**src/rtl/mem_load_unit.sv**
```systemverilog
// mem_load_unit
//   Accepts one load request at a time from execute. It issues a word-aligned
//   read on the data-memory req/gnt/rvalid interface, then extracts and sign- or
//   zero-extends the addressed byte, halfword or word. The result goes to
//   writeback together with the destination register. Misaligned and illegal
//   loads fault without touching memory. A missing response faults after
//   TIMEOUT_CYCLES WAIT cycles.
//
// Ports
//   clk, reset_n                       clock, asynchronous active-low reset
//   req_valid/req_ready                request handshake (ready only in IDLE)
//   req_addr, req_funct3, req_rd       byte address, load type, destination
//   flush                              abort the in-flight load (no writeback)
//   mem_req/mem_addr/mem_gnt           word-aligned read request and grant
//   mem_rvalid/mem_rdata               read response
//   wb_valid/wb_data/wb_rd/wb_fault    one-cycle writeback result
//                                      (fault: 00 ok, 01 misaligned,
//                                       10 illegal funct3, 11 timeout)
module mem_load_unit #(
  parameter int TIMEOUT_CYCLES = 16
) (
  input  logic        clk,
  input  logic        reset_n,
  input  logic        req_valid,
  output logic        req_ready,
  input  logic [31:0] req_addr,
  input  logic [2:0]  req_funct3,
  input  logic [4:0]  req_rd,
  input  logic        flush,
  output logic        mem_req,
  output logic [31:0] mem_addr,
  input  logic        mem_gnt,
  input  logic        mem_rvalid,
  input  logic [31:0] mem_rdata,
  output logic        wb_valid,
  output logic [31:0] wb_data,
  output logic [4:0]  wb_rd,
  output logic [1:0]  wb_fault
);

  localparam int CNT_W = (TIMEOUT_CYCLES > 1) ? $clog2(TIMEOUT_CYCLES) : 1;

  typedef enum logic [1:0] {S_IDLE, S_REQ, S_WAIT, S_RESP} state_t;

  state_t             state_reg, state_next;
  logic [CNT_W-1:0]   counter_reg, counter_next;
  logic               killed_reg, killed_next;

  logic [1:0]         off_reg;
  logic [2:0]         funct3_reg;
  logic [4:0]         rd_reg;
  logic [31:0]        mem_addr_reg;
  logic [31:0]        wb_data_reg;
  logic [4:0]         wb_rd_reg;
  logic [1:0]         wb_fault_reg;

  logic               accept;
  logic               illegal;
  logic               misaligned;
  logic [1:0]         req_fault;
  logic               timeout_hit;
  logic [31:0]        shifted;
  logic [7:0]         byte_sel;
  logic [15:0]        half_sel;
  logic [31:0]        load_data;

  // Request classification; illegal funct3 outranks misalignment.
  always_comb begin
    illegal    = 1'b1;
    misaligned = 1'b0;
    case (req_funct3)
      3'b000, 3'b100: illegal = 1'b0;
      3'b001, 3'b101: begin
        illegal    = 1'b0;
        misaligned = req_addr[0];
      end
      3'b010: begin
        illegal    = 1'b0;
        misaligned = (req_addr[1:0] != 2'b00);
      end
      default: illegal = 1'b1;
    endcase
    if (illegal)
      req_fault = 2'b10;
    else if (misaligned)
      req_fault = 2'b01;
    else
      req_fault = 2'b00;
  end

  assign accept      = (state_reg == S_IDLE) && req_valid;
  assign timeout_hit = (counter_reg == CNT_W'(TIMEOUT_CYCLES - 1));

  // Byte/halfword lane extraction from the returned word.
  always_comb begin
    shifted  = mem_rdata >> {off_reg, 3'b000};
    byte_sel = shifted[7:0];
    half_sel = off_reg[1] ? mem_rdata[31:16] : mem_rdata[15:0];
    case (funct3_reg)
      3'b000:  load_data = {{24{byte_sel[7]}}, byte_sel};
      3'b100:  load_data = {24'h0, byte_sel};
      3'b001:  load_data = {{16{half_sel[15]}}, half_sel};
      3'b101:  load_data = {16'h0, half_sel};
      default: load_data = mem_rdata;
    endcase
  end

  // Next-state logic.
  always_comb begin
    state_next   = state_reg;
    counter_next = counter_reg;
    killed_next  = killed_reg;
    case (state_reg)
      S_IDLE: begin
        if (req_valid)
          state_next = (req_fault != 2'b00) ? S_RESP : S_REQ;
      end
      S_REQ: begin
        if (mem_gnt) begin
          // A flush coinciding with the grant still aborts the load; the read
          // is already committed, so it is drained silently in WAIT.
          state_next   = S_WAIT;
          counter_next = '0;
          killed_next  = flush;
        end else if (flush) begin
          state_next = S_IDLE;
        end
      end
      S_WAIT: begin
        if (flush)
          killed_next = 1'b1;
        if (mem_rvalid || timeout_hit) begin
          state_next  = (killed_reg || flush) ? S_IDLE : S_RESP;
          killed_next = 1'b0;
        end else begin
          counter_next = counter_reg + CNT_W'(1);
        end
      end
      S_RESP: state_next = S_IDLE;
      default: state_next = S_IDLE;
    endcase
  end

  always_ff @(posedge clk or negedge reset_n) begin
    if (!reset_n) begin
      state_reg   <= S_IDLE;
      counter_reg <= '0;
      killed_reg  <= 1'b0;
    end else begin
      state_reg   <= state_next;
      counter_reg <= counter_next;
      killed_reg  <= killed_next;
    end
  end

  // Request latches and registered writeback payload.
  always_ff @(posedge clk or negedge reset_n) begin
    if (!reset_n) begin
      off_reg      <= 2'b00;
      funct3_reg   <= 3'b000;
      rd_reg       <= 5'd0;
      mem_addr_reg <= 32'h0;
      wb_data_reg  <= 32'h0;
      wb_rd_reg    <= 5'd0;
      wb_fault_reg <= 2'b00;
    end else begin
      if (accept) begin
        off_reg      <= req_addr[1:0];
        funct3_reg   <= req_funct3;
        rd_reg       <= req_rd;
        mem_addr_reg <= {req_addr[31:2], 2'b00};
        if (req_fault != 2'b00) begin
          wb_data_reg  <= 32'h0;
          wb_rd_reg    <= req_rd;
          wb_fault_reg <= req_fault;
        end
      end
      if (state_reg == S_WAIT && state_next == S_RESP) begin
        wb_rd_reg <= rd_reg;
        if (mem_rvalid) begin
          wb_data_reg  <= load_data;
          wb_fault_reg <= 2'b00;
        end else begin
          wb_data_reg  <= 32'h0;
          wb_fault_reg <= 2'b11;
        end
      end
    end
  end

  assign req_ready = (state_reg == S_IDLE);
  assign mem_req   = (state_reg == S_REQ);
  assign wb_valid  = (state_reg == S_RESP);
  assign mem_addr  = mem_addr_reg;
  assign wb_data   = wb_data_reg;
  assign wb_rd     = wb_rd_reg;
  assign wb_fault  = wb_fault_reg;

endmodule
```
**config.mk**
```make
export PLATFORM = asap7
export DESIGN_NAME = mem_load_unit
export DESIGN_NICKNAME = d
export VERILOG_FILES = /design/src/rtl/mem_load_unit.sv
export SDC_FILE = /design/constraint.sdc
export NUM_CORES = 1
export LEC_CHECK = 0
export BUFFER_PORTS_ARGS = -buffer_cell BUFx2_ASAP7_75t_R
export CAP_MARGIN = 15
export CORE_MARGIN = 1.2
export CORE_UTILIZATION = 50
export CORNER = BC
export CTS_BUF_LIST = BUFx16f_ASAP7_75t_R
export CTS_CLUSTER_DIAMETER = 8
export DETAILED_ROUTE_END_ITERATION = 6
export GPL_ROUTABILITY_DRIVEN = 0
export PLACE_DENSITY_LB_ADDON = 0.12
export SLEW_MARGIN = 40
export SYNTH_ARGS = -nofsm -noshare
export SYNTH_HDL_FRONTEND = slang
export SYNTH_SLANG_ARGS = --single-unit
```
**constraint.sdc**
```tcl
# times in ps, capacitances in fF
create_clock -name clk -period 220 [get_ports clk]
set_clock_uncertainty 15 [all_clocks]
set_input_delay 22 -clock clk [delete_from_list [all_inputs] [get_ports clk]]
set_output_delay 22 -clock clk [all_outputs]
set_load 5 [all_outputs]
```
==> results.cfg, run 1 <==
[route]
num_vias = 5897
wl_m4_um = 224
via_per_inst = 6.57
drt_iter0_markers = 150
routed.top_layer = M5
drc = 0
finalWirelength_um = 1710
final_antenna_net_count = 0
wl_m2_um = 574
dr.pass1.iters = 4
m3_length_um = 824
wl_per_cell_um = 1.90

[worst_setup_path]
crit_type = reg2reg
cp_slowest_cell = DFFASRHQNx1
cp_max_fo = 47
cpPeakStageDelay_ps = 50
cp-end-kind = flop
path_buf_inv = 1
cp-start-kind = flop
cp_top_family = compound AO/OA/AOI/OAI gates
required_ps = 236
worstPathArrival_ps = 233
worstPathCellList = OR4x1 > NAND2x1 > AOI21x1 > BUFx6f > AO32x1

[sta]
finalHoldViolCount = 0
max-slew-margin-rel_pct = 68.6
max_freq_mhz = 4610
finalCriticalPeriod_ps = 217
setup_viol = 0
setup_slack_ps = 3.14
fin_tns_setup_ps = 0
worst_pin_slew_ps = 101
post-route-period-util_pct = 98.6
drv_slew = 0
rsz0062_at_grt = no

[cts]
cts_root_buf = BUFx16f
post_cts.repair.setup_buffers = 0
insertion_delay_ps = 39
cts_sinks = 86
clock_path_buffers = 2
cts-buffers-inserted = 9
cts_tree = done
clk_pin_slew_worst_paths_ps = 11
clock_tree.htree_level_count = 3

[logic_synthesis]
synth_cell_types = 27
ys_seq_elements = 86
syn_inst = 526
synth_seq_area_share_pct = 47.0
ys_warn_count = 1
syn-cell-area_sq_um = 69.4
synthFlopType = DFFASRHQNx1
async_flop_share_pct = 100
syn_avg_cell_area_sq_um = 0.132

[grt]
grt_pass1_vias = 5562
grt_pass1_wl_um = 2680
grt_remaining_overflow = 0
grt_max_degree = 48
grt_util_all_layers_pct = 10.4

[power_and_ir_drop]
cell_internal_pwr_mw = 2.29
power_per_cell_area_mw_per_mm2 = 41900
p_leak_nw = 47.5
p_sw_share_pct = 41.0
switching_power_mw = 1.59
ir_worst_vdd_uv = 14200
comb_power_share_pct = 55.9
pwr-share-clk_pct = 17.1
power_frac_seq_pct = 27.1

[floorplanning]
die-area_sq_um = 201
die_h_um = 14.2
rows = 43
io_pins = 152
die_w_um = 14.2
start_util_pct = 51.0
core_sq_um = 136

[status]
status = complete, no violations

[final_layout]
nets = 884
multi_input_area_sq_um = 29.4
regArea_sq_um = 32.6
fillerInstances = 738
layout-drive-gt1-share_pct = 42.4
antennaDiodeCount = 0
stdcell_count = 897
area_growth_pct = 33.5
final_util_pct = 68.1
largest_reg_flops = 32

[placed_design]
dp_slack_ps = 9.87
place_inst = 832
portBuffers = 149
dpl.hpwl_um = 1240

[worst_hold_path]
hold_class = in2reg

[job]
maxCapViolations = 0
[kinds of logic (layout without fill, tap and decap cells)]
family	after synthesis	count (layout)	synth area share (%)
AOI/OAI and AO/OA	162	162	23.7
and+or+nand+nor	147	147	18.7
DFF	86	86	47.0
other	2	88	0.126
buffers and inverters	129	328	10.5
[through the flow]
stage          power [mW]  area (sq um)  hold WS (ps)
2_1_floorplan        2.77          73.1         -9.90
3_3_place_gp         3.18          85.5          24.7
3_5_place_dp         3.20          85.5          24.6
4_1_cts              3.89          92.6         0.619
5_1_grt              4.00          92.6          1.34
6_report             3.88          92.6          1.99
[per-layer routing]
layer  up-vias  GRT usage [%]
M1        2233              -
M3         472           20.8
M5           0           3.94
M7           -              0
M6           0              0
M4         100           3.69
M2        3092           22.8
[worst paths after layout]
path	from	end	slack, ps	depth (start not counted)
setup / recovery	counter_reg[2]$_DFFE_PN0P_	wb_data[12]$_DFFE_PN0P_	3	5
hold / removal	mem_gnt	state_reg[0]$_DFF_PN0_	2	4
setup reg to reg	counter_reg[2]$_DFFE_PN0P_	wb_data[12]$_DFFE_PN0P_	3	5
hold reg to reg	counter_reg[3]$_DFFE_PN0P_	counter_reg[3]$_DFFE_PN0P_	24	1
max in group asynchronous	reset_n	mem_addr[23]$_DFFE_PN0P_	118	4
min in group asynchronous	reset_n	wb_data[29]$_DFFE_PN0P_	7	3
[Yosys cell counts (3+ instances only)]
library cell	n	area, sq um
OA21x2	22	2.25
INVx1	89	3.89
BUFx3	4	0.350
BUFx2	30	2.19
NAND2x1	11	0.962
OR2x2	3	0.262
AO221x1	8	1.17
OR4x1	5	0.510
DFFASRHQNx1	86	32.6
AO22x1	6	0.787
AO21x1	88	7.70
AO32x1	33	3.85
AND3x1	24	2.10
OR3x1	21	1.84
AND2x2	76	6.65
NOR2x1	5	0.437
[cell usage in the layout (no fill, tap or decap)]
cell type	n
AND2x2	76
AND3x1	23
AND3x2	2
AND4x2	1
AO21x1	88
AO221x1	8
AO22x1	6
AO32x1	33
AOI211x1	2
AOI21x1	2
BUFx16f	9
BUFx2	198
BUFx3	20
BUFx6f	4
DFFASRHQNx1	86
INVx1	89
INVx2	2
INVx3	1
INVx4	2
INVx5	3
NAND2x1	11
NOR2x1	5
OA211x2	1
OA21x2	22
OR2x2	3
OR3x1	21
OR4x1	5
TIEHIx1	86
TIELOx1	2
[power by group through the flow]
stage                     logic, mW  registers (mW)  clock network, mW
after floorplan                1.72            1.05                  0
after global placement         2.12            1.06                  0
after detailed placement       2.14            1.06                  0
after CTS                      2.17            1.05              0.665
after global routing           2.26            1.06              0.682
final                          2.17            1.05              0.662
[layout make-up]
type / instances / share of cell area (%)
timing repair buffer: 222 / 18.1
tie: 88 / 4.16
multi-input combinational: 309 / 31.8
clock buffer: 9 / 3.12
tap: 86 / 2.71
sequential: 86 / 35.2
clock inverter: 7 / 0.661
inverter: 90 / 4.27
[repair_timing]
item                                    CTS  global route
endpoints found under the hold margin    78             0
resized for setup                         0             1
endpoints found under the setup margin    0             1
hold buffers                             49             0
[worst reg2reg max path, stage delays in order, from the launching register on]
cell and delay, ps:
DFFASRHQNx1 50, OR4x1 31, NAND2x1 19, AOI21x1 14, BUFx6f 21, AO32x1 59
No activity file was read; power rests on OpenSTA's default activity.
==> inputs of run 2 (changes only) <==
- CELL_PAD_IN_SITES_DETAIL_PLACEMENT: default -> 1
- CELL_PAD_IN_SITES_GLOBAL_PLACEMENT: default -> 1
- CORE_UTILIZATION: 50 -> 41
==> run 2 against run 1 <==
Against the previous run: combinational power about the same; cell area about the same; first-iteration DRC count increased by 47%; total power is essentially flat; sequential power hardly changed; critical path depth is the same; critical path type unchanged; largest cell class unchanged; largest power group unchanged.
==> results.cfg, run 2 (synthesis results as in run 1) <==
[worst_setup_path]
r2r_cells = 5
crit_type = reg2reg
cp-end-kind = flop
path_buf_inv = 3
cp_top_family = buffers and inverters
worstSetupPathDepth = 5
worstPathArrival_ps = 220
cp_slowest_cell = DFFASRHQNx1
cpPeakStageDelay_ps = 54
cp-startpoint = state_reg[0]$_DFF_PN0_
cp-start-kind = flop
cp_max_fo = 42
worstPathCellList = AND3x2 > BUFx6f > INVx1 > BUFx3 > AO21x1
required_ps = 229
r2r_start = state_reg[0]$_DFF_PN0_

[route]
wl_m4_um = 175
wl_per_cell_um = 2.07
via_per_inst = 6.46
wl_m2_um = 712
m3_length_um = 902
drt_iter0_markers = 221
dr.pass1.iters = 4
final_antenna_net_count = 0
drc = 0
num_vias = 5836
finalWirelength_um = 1870

[grt]
grt_pass1_vias = 5751
grt_util_all_layers_pct = 9.56
grt_max_degree = 87
grt_remaining_overflow = 0
grt_pass1_wl_um = 2970

[final_layout]
area_growth_pct = 33.5
nets = 883
finalInstanceArea_sq_um = 92.6
fillerInstances = 1299
layout-drive-gt1-share_pct = 42.0
stdcell_count = 904
layout_common_cells = 194 x BUFx2, 91 x INVx1, 88 x AO21x1, 86 x DFFASRHQNx1, 86 x TIEHIx1
mostFrequentLayoutCell = BUFx2
antennaDiodeCount = 0
largest_reg_flops = 32

[sta]
finalHoldViolCount = 0
max-slew-margin-rel_pct = 41.0
whs_ps = 1.87
post-route-period-util_pct = 96.3
setup_viol = 0
rsz0062_at_grt = no
drv_slew = 0
max_freq_mhz = 4720
fin_tns_setup_ps = 0
worst_pin_slew_ps = 189
finalCriticalPeriod_ps = 212
setup_slack_ps = 8.23

[floorplanning]
die_w_um = 15.4
rows = 47
die-area_sq_um = 237
die_h_um = 15.4
io_pins = 152
core_sq_um = 164
start_util_pct = 42.2

[worst_hold_path]
hold_class = in2reg
hp-start = mem_rdata[4]
hold_depth = 3

[cts]
clk_pin_slew_worst_paths_ps = 9
cts-buffers-inserted = 9
cts_tree = done
insertion_delay_ps = 38
clock_path_buffers = 2
clock_tree.htree_level_count = 3
cts_sinks = 86
cts_root_buf = BUFx16f

[power_and_ir_drop]
p_leak_nw = 47.4
power_per_cell_area_mw_per_mm2 = 41900
ir_worst_vdd_uv = 8400

[placed_design]
place_inst = 840
placed_cell_area_sq_um = 85.8
dp_slack_ps = 11.0
portBuffers = 149
dpl.hpwl_um = 1370

[job]
maxCapViolations = 0

[status]
status = complete, no violations
run 2: cell types whose count changed in the layout (fill, tap and decap cells not counted), moves of 2 or more:
cell   before  now
BUFx2     198  194
BUFx3      20   23
INVx1      89   91
INVx2       2    5
INVx5       3    0
run 2: final cells by class:
class / instances / area, sq um / share of cell area, %
Clock buffer: 9 / 2.89 / 3.12
Clock inverter: 7 / 0.408 / 0.441
Inverter: 90 / 3.95 / 4.27
Multi-Input combinational cell: 309 / 29.4 / 31.8
Sequential cell: 86 / 32.6 / 35.2
Tap cell: 94 / 2.74 / 2.96
Tie cell: 88 / 3.85 / 4.16
Timing Repair Buffer: 221 / 16.7 / 18.1
run 2: final timing paths:
kind	slack [ps]	endpoint
worst max-delay path	8	mem_addr[29]$_DFFE_PN0P_
worst min-delay path	2	wb_data[4]$_DFFE_PN0P_
worst max register to register	8	mem_addr[29]$_DFFE_PN0P_
worst min register to register	25	counter_reg[3]$_DFFE_PN0P_
max in group asynchronous	121	wb_data[26]$_DFFE_PN0P_
min in group asynchronous	7	wb_rd[2]$_DFFE_PN0P_
run 2: timing repair:
item                                    CTS  global route
resized for setup                         0             0
hold endpoints to repair                 81             4
setup buffers                             0             3
hold buffers                             44             1
endpoints found under the setup margin    0            24
run 2: metal layers:
| metal | vias up | track usage, % | part of all wire, % |
|---|---|---|---|
| M7 | - | 0 | 0 |
| M6 | 0 | 0 | 0 |
| M5 | 0 | 3.50 | 4.4 |
| M4 | 77 | 3.31 | 9.3 |
| M3 | 384 | 19.0 | 48 |
| M2 | 3144 | 20.9 | 38 |
| M1 | 2231 | - | - |
run 2: where the power goes:
part | switching [mW] | internal, mW | total [mW]
logic | 1.22 | 0.975 | 2.19
clock network | 0.243 | 0.381 | 0.624
registers | 0.118 | 0.941 | 1.06
total | 1.58 | 2.30 | 3.88
run 2: per-stage QoR:
step | power [mW] | util, %
after floorplan | 2.77 | -
after global routing | 4.01 | 56.3
after CTS | 3.87 | 56.1
final | 3.88 | 56.3
after detailed placement | 3.23 | 52.1
after global placement | 3.20 | 52.1
run 2: worst min-delay path: cells and delay by family:
family,cells,cell delay (ps)
AO/OA/AOI/OAI,2,31
buffers and inverters,1,12
==> inputs of run 3 (changes only) <==
==> constraint.sdc (replaced) <==
# times in ps, capacitances in fF
create_clock -name clk -period 220 [get_ports clk]
set_clock_uncertainty 15 [all_clocks]
set_input_delay 11 -clock clk [delete_from_list [all_inputs] [get_ports clk]]
set_output_delay 11 -clock clk [all_outputs]
set_load 5 [all_outputs]
==> run 3 against run 2 <==
Against the previous run: wire length grew 9.8%; maximum frequency grew 0.18%; first-iteration DRC count grew 3.2%; utilization grew 3.2 points.
==> results.cfg, run 3 (synthesis results as in run 1) <==
[worst_hold_path]
hp-start = mem_rdata[6]
hold_depth = 4
hold_end = wb_data[6]$_DFFE_PN0P_
hold_class = in2reg

[sta]
finalCriticalPeriod_ps = 211
setup_viol = 0
worst_pin_slew_ps = 101
post-route-period-util_pct = 96.1
drv_slew = 0
finalHoldViolCount = 0
fin_tns_setup_ps = 0
rsz0062_at_grt = no
setup_slack_ps = 8.61
max-slew-margin-rel_pct = 68.5
max_freq_mhz = 4730

[worst_setup_path]
crit_type = reg2reg
cp_top_family = compound AO/OA/AOI/OAI gates
r2r_setup_slack_ps = 9
worstPathArrival_ps = 219
r2r-end = wb_data[2]$_DFFE_PN0P_
cpPeakStageDelay_ps = 54
cp-start-kind = flop
path_buf_inv = 2
r2r_start = state_reg[0]$_DFF_PN0_
worstPathCellList = AND3x2 > OA211x2 > AOI21x1 > BUFx6f > AO32x1 > BUFx2
cp_max_fo = 28
cp_slowest_cell = DFFASRHQNx1
required_ps = 228
cp-end-kind = flop
r2r_cells = 6

[power_and_ir_drop]
power_per_cell_area_mw_per_mm2 = 40000
p_leak_nw = 50.5
ir_worst_vdd_uv = 8680

[floorplanning]
die_h_um = 15.4
die_w_um = 15.4
die-area_sq_um = 237
start_util_pct = 42.2
io_pins = 152
core_sq_um = 164
rows = 47

[final_layout]
layout_common_cells = 271 x BUFx2, 91 x INVx1, 88 x AO21x1, 86 x DFFASRHQNx1, 86 x TIEHIx1
antennaDiodeCount = 0
mostFrequentLayoutCell = BUFx2
area_growth_pct = 41.1
nets = 958
layout-drive-gt1-share_pct = 46.8
largest_reg_flops = 32

[grt]
grt_util_all_layers_pct = 10.5
grt_remaining_overflow = 0
grt_max_degree = 43
grt_pass1_vias = 6259
grt_pass1_wl_um = 3270

[route]
wl_per_cell_um = 2.11
wl_m2_um = 757
num_vias = 6274
m3_length_um = 1030
finalWirelength_um = 2060
wl_m4_um = 192
via_per_inst = 6.42
final_antenna_net_count = 0
dr.pass1.iters = 4
drt_iter0_markers = 228
drc = 0

[cts]
clock_tree.htree_level_count = 3
clock_path_buffers = 2
insertion_delay_ps = 38
cts-buffers-inserted = 9
cts_sinks = 86
cts_root_buf = BUFx16f
clk_pin_slew_worst_paths_ps = 9
cts_tree = done

[placed_design]
portBuffers = 149
dp_slack_ps = 15.4
dpl.hpwl_um = 1420

[status]
status = complete, no violations

[job]
maxCapViolations = 0
-- run 3: how the worst max path moves through the flow --
stage | start | to | depth (start not counted)
after global routing | state_reg[0]$_DFF_PN0_ | wb_data[0]$_DFFE_PN0P_ | 6
after global placement | off_reg[1]$_DFFE_PN0P_ | wb_data[8]$_DFFE_PN0P_ | 6
after detailed placement | counter_reg[2]$_DFFE_PN0P_ | wb_fault[0]$_DFFE_PN0P_ | 6
after CTS | state_reg[0]$_DFF_PN0_ | wb_data[0]$_DFFE_PN0P_ | 6
final | state_reg[0]$_DFF_PN0_ | wb_data[2]$_DFFE_PN0P_ | 6
after floorplan | off_reg[1]$_DFFE_PN0P_ | wb_data[10]$_DFFE_PN0P_ | 7
-- run 3: worst min-delay path: stages --
cell    delay, ps
BUFx2          11
BUFx2          13
AO21x1         13
AO32x1         18
-- run 3: per-stage QoR --
| step | hold WS [ps] | instances | instance area, sq um | util [%] | total power, mW |
|---|---|---|---|---|---|
| 2_1_floorplan | -20.9 | 612 | 73.1 | - | 2.77 |
| 3_3_place_gp | 13.0 | 841 | 85.8 | 52.2 | 3.20 |
| 3_5_place_dp | 12.8 | 841 | 85.8 | 52.2 | 3.23 |
| 4_1_cts | 0.141 | 977 | 97.9 | 59.5 | 3.91 |
| 5_1_grt | 0.450 | 977 | 97.9 | 59.5 | 4.05 |
| 6_report | 1.18 | 977 | 97.9 | 59.5 | 3.92 |
-- run 3: layout make-up --
cell class                 count  area, sq um
clock buffer                   9         2.89
clock inverter                 5        0.277
fill                        1361         66.5
inverter                      90         3.95
multi-input combinational    309         29.4
sequential                    86         32.6
tap                           94         2.74
tie                           88         3.85
timing repair buffer         296         22.2
-- run 3: timing repair --
| action | in CTS | in global routing |
|---|---|---|
| hold buffers | 122 | 0 |
| resized for setup | 0 | 1 |
| endpoints found under the setup margin | 0 | 1 |
| setup buffers | 0 | 0 |
| endpoints found under the hold margin | 105 | 0 |
-- run 3: power breakdown --
part           internal (mW)  switching, mW
Sequential             0.940          0.120
Clock                  0.378          0.240
Combinational           1.00           1.24
Total                   2.32           1.60
-- run 3: metal layers --
metal | vias to the layer above | GRT usage (%)
M1 | 2379 | -
M6 | 0 | 0
M7 | - | 0
M2 | 3385 | 22.7
M3 | 433 | 21.8
M4 | 75 | 3.18
M5 | 2 | 3.40
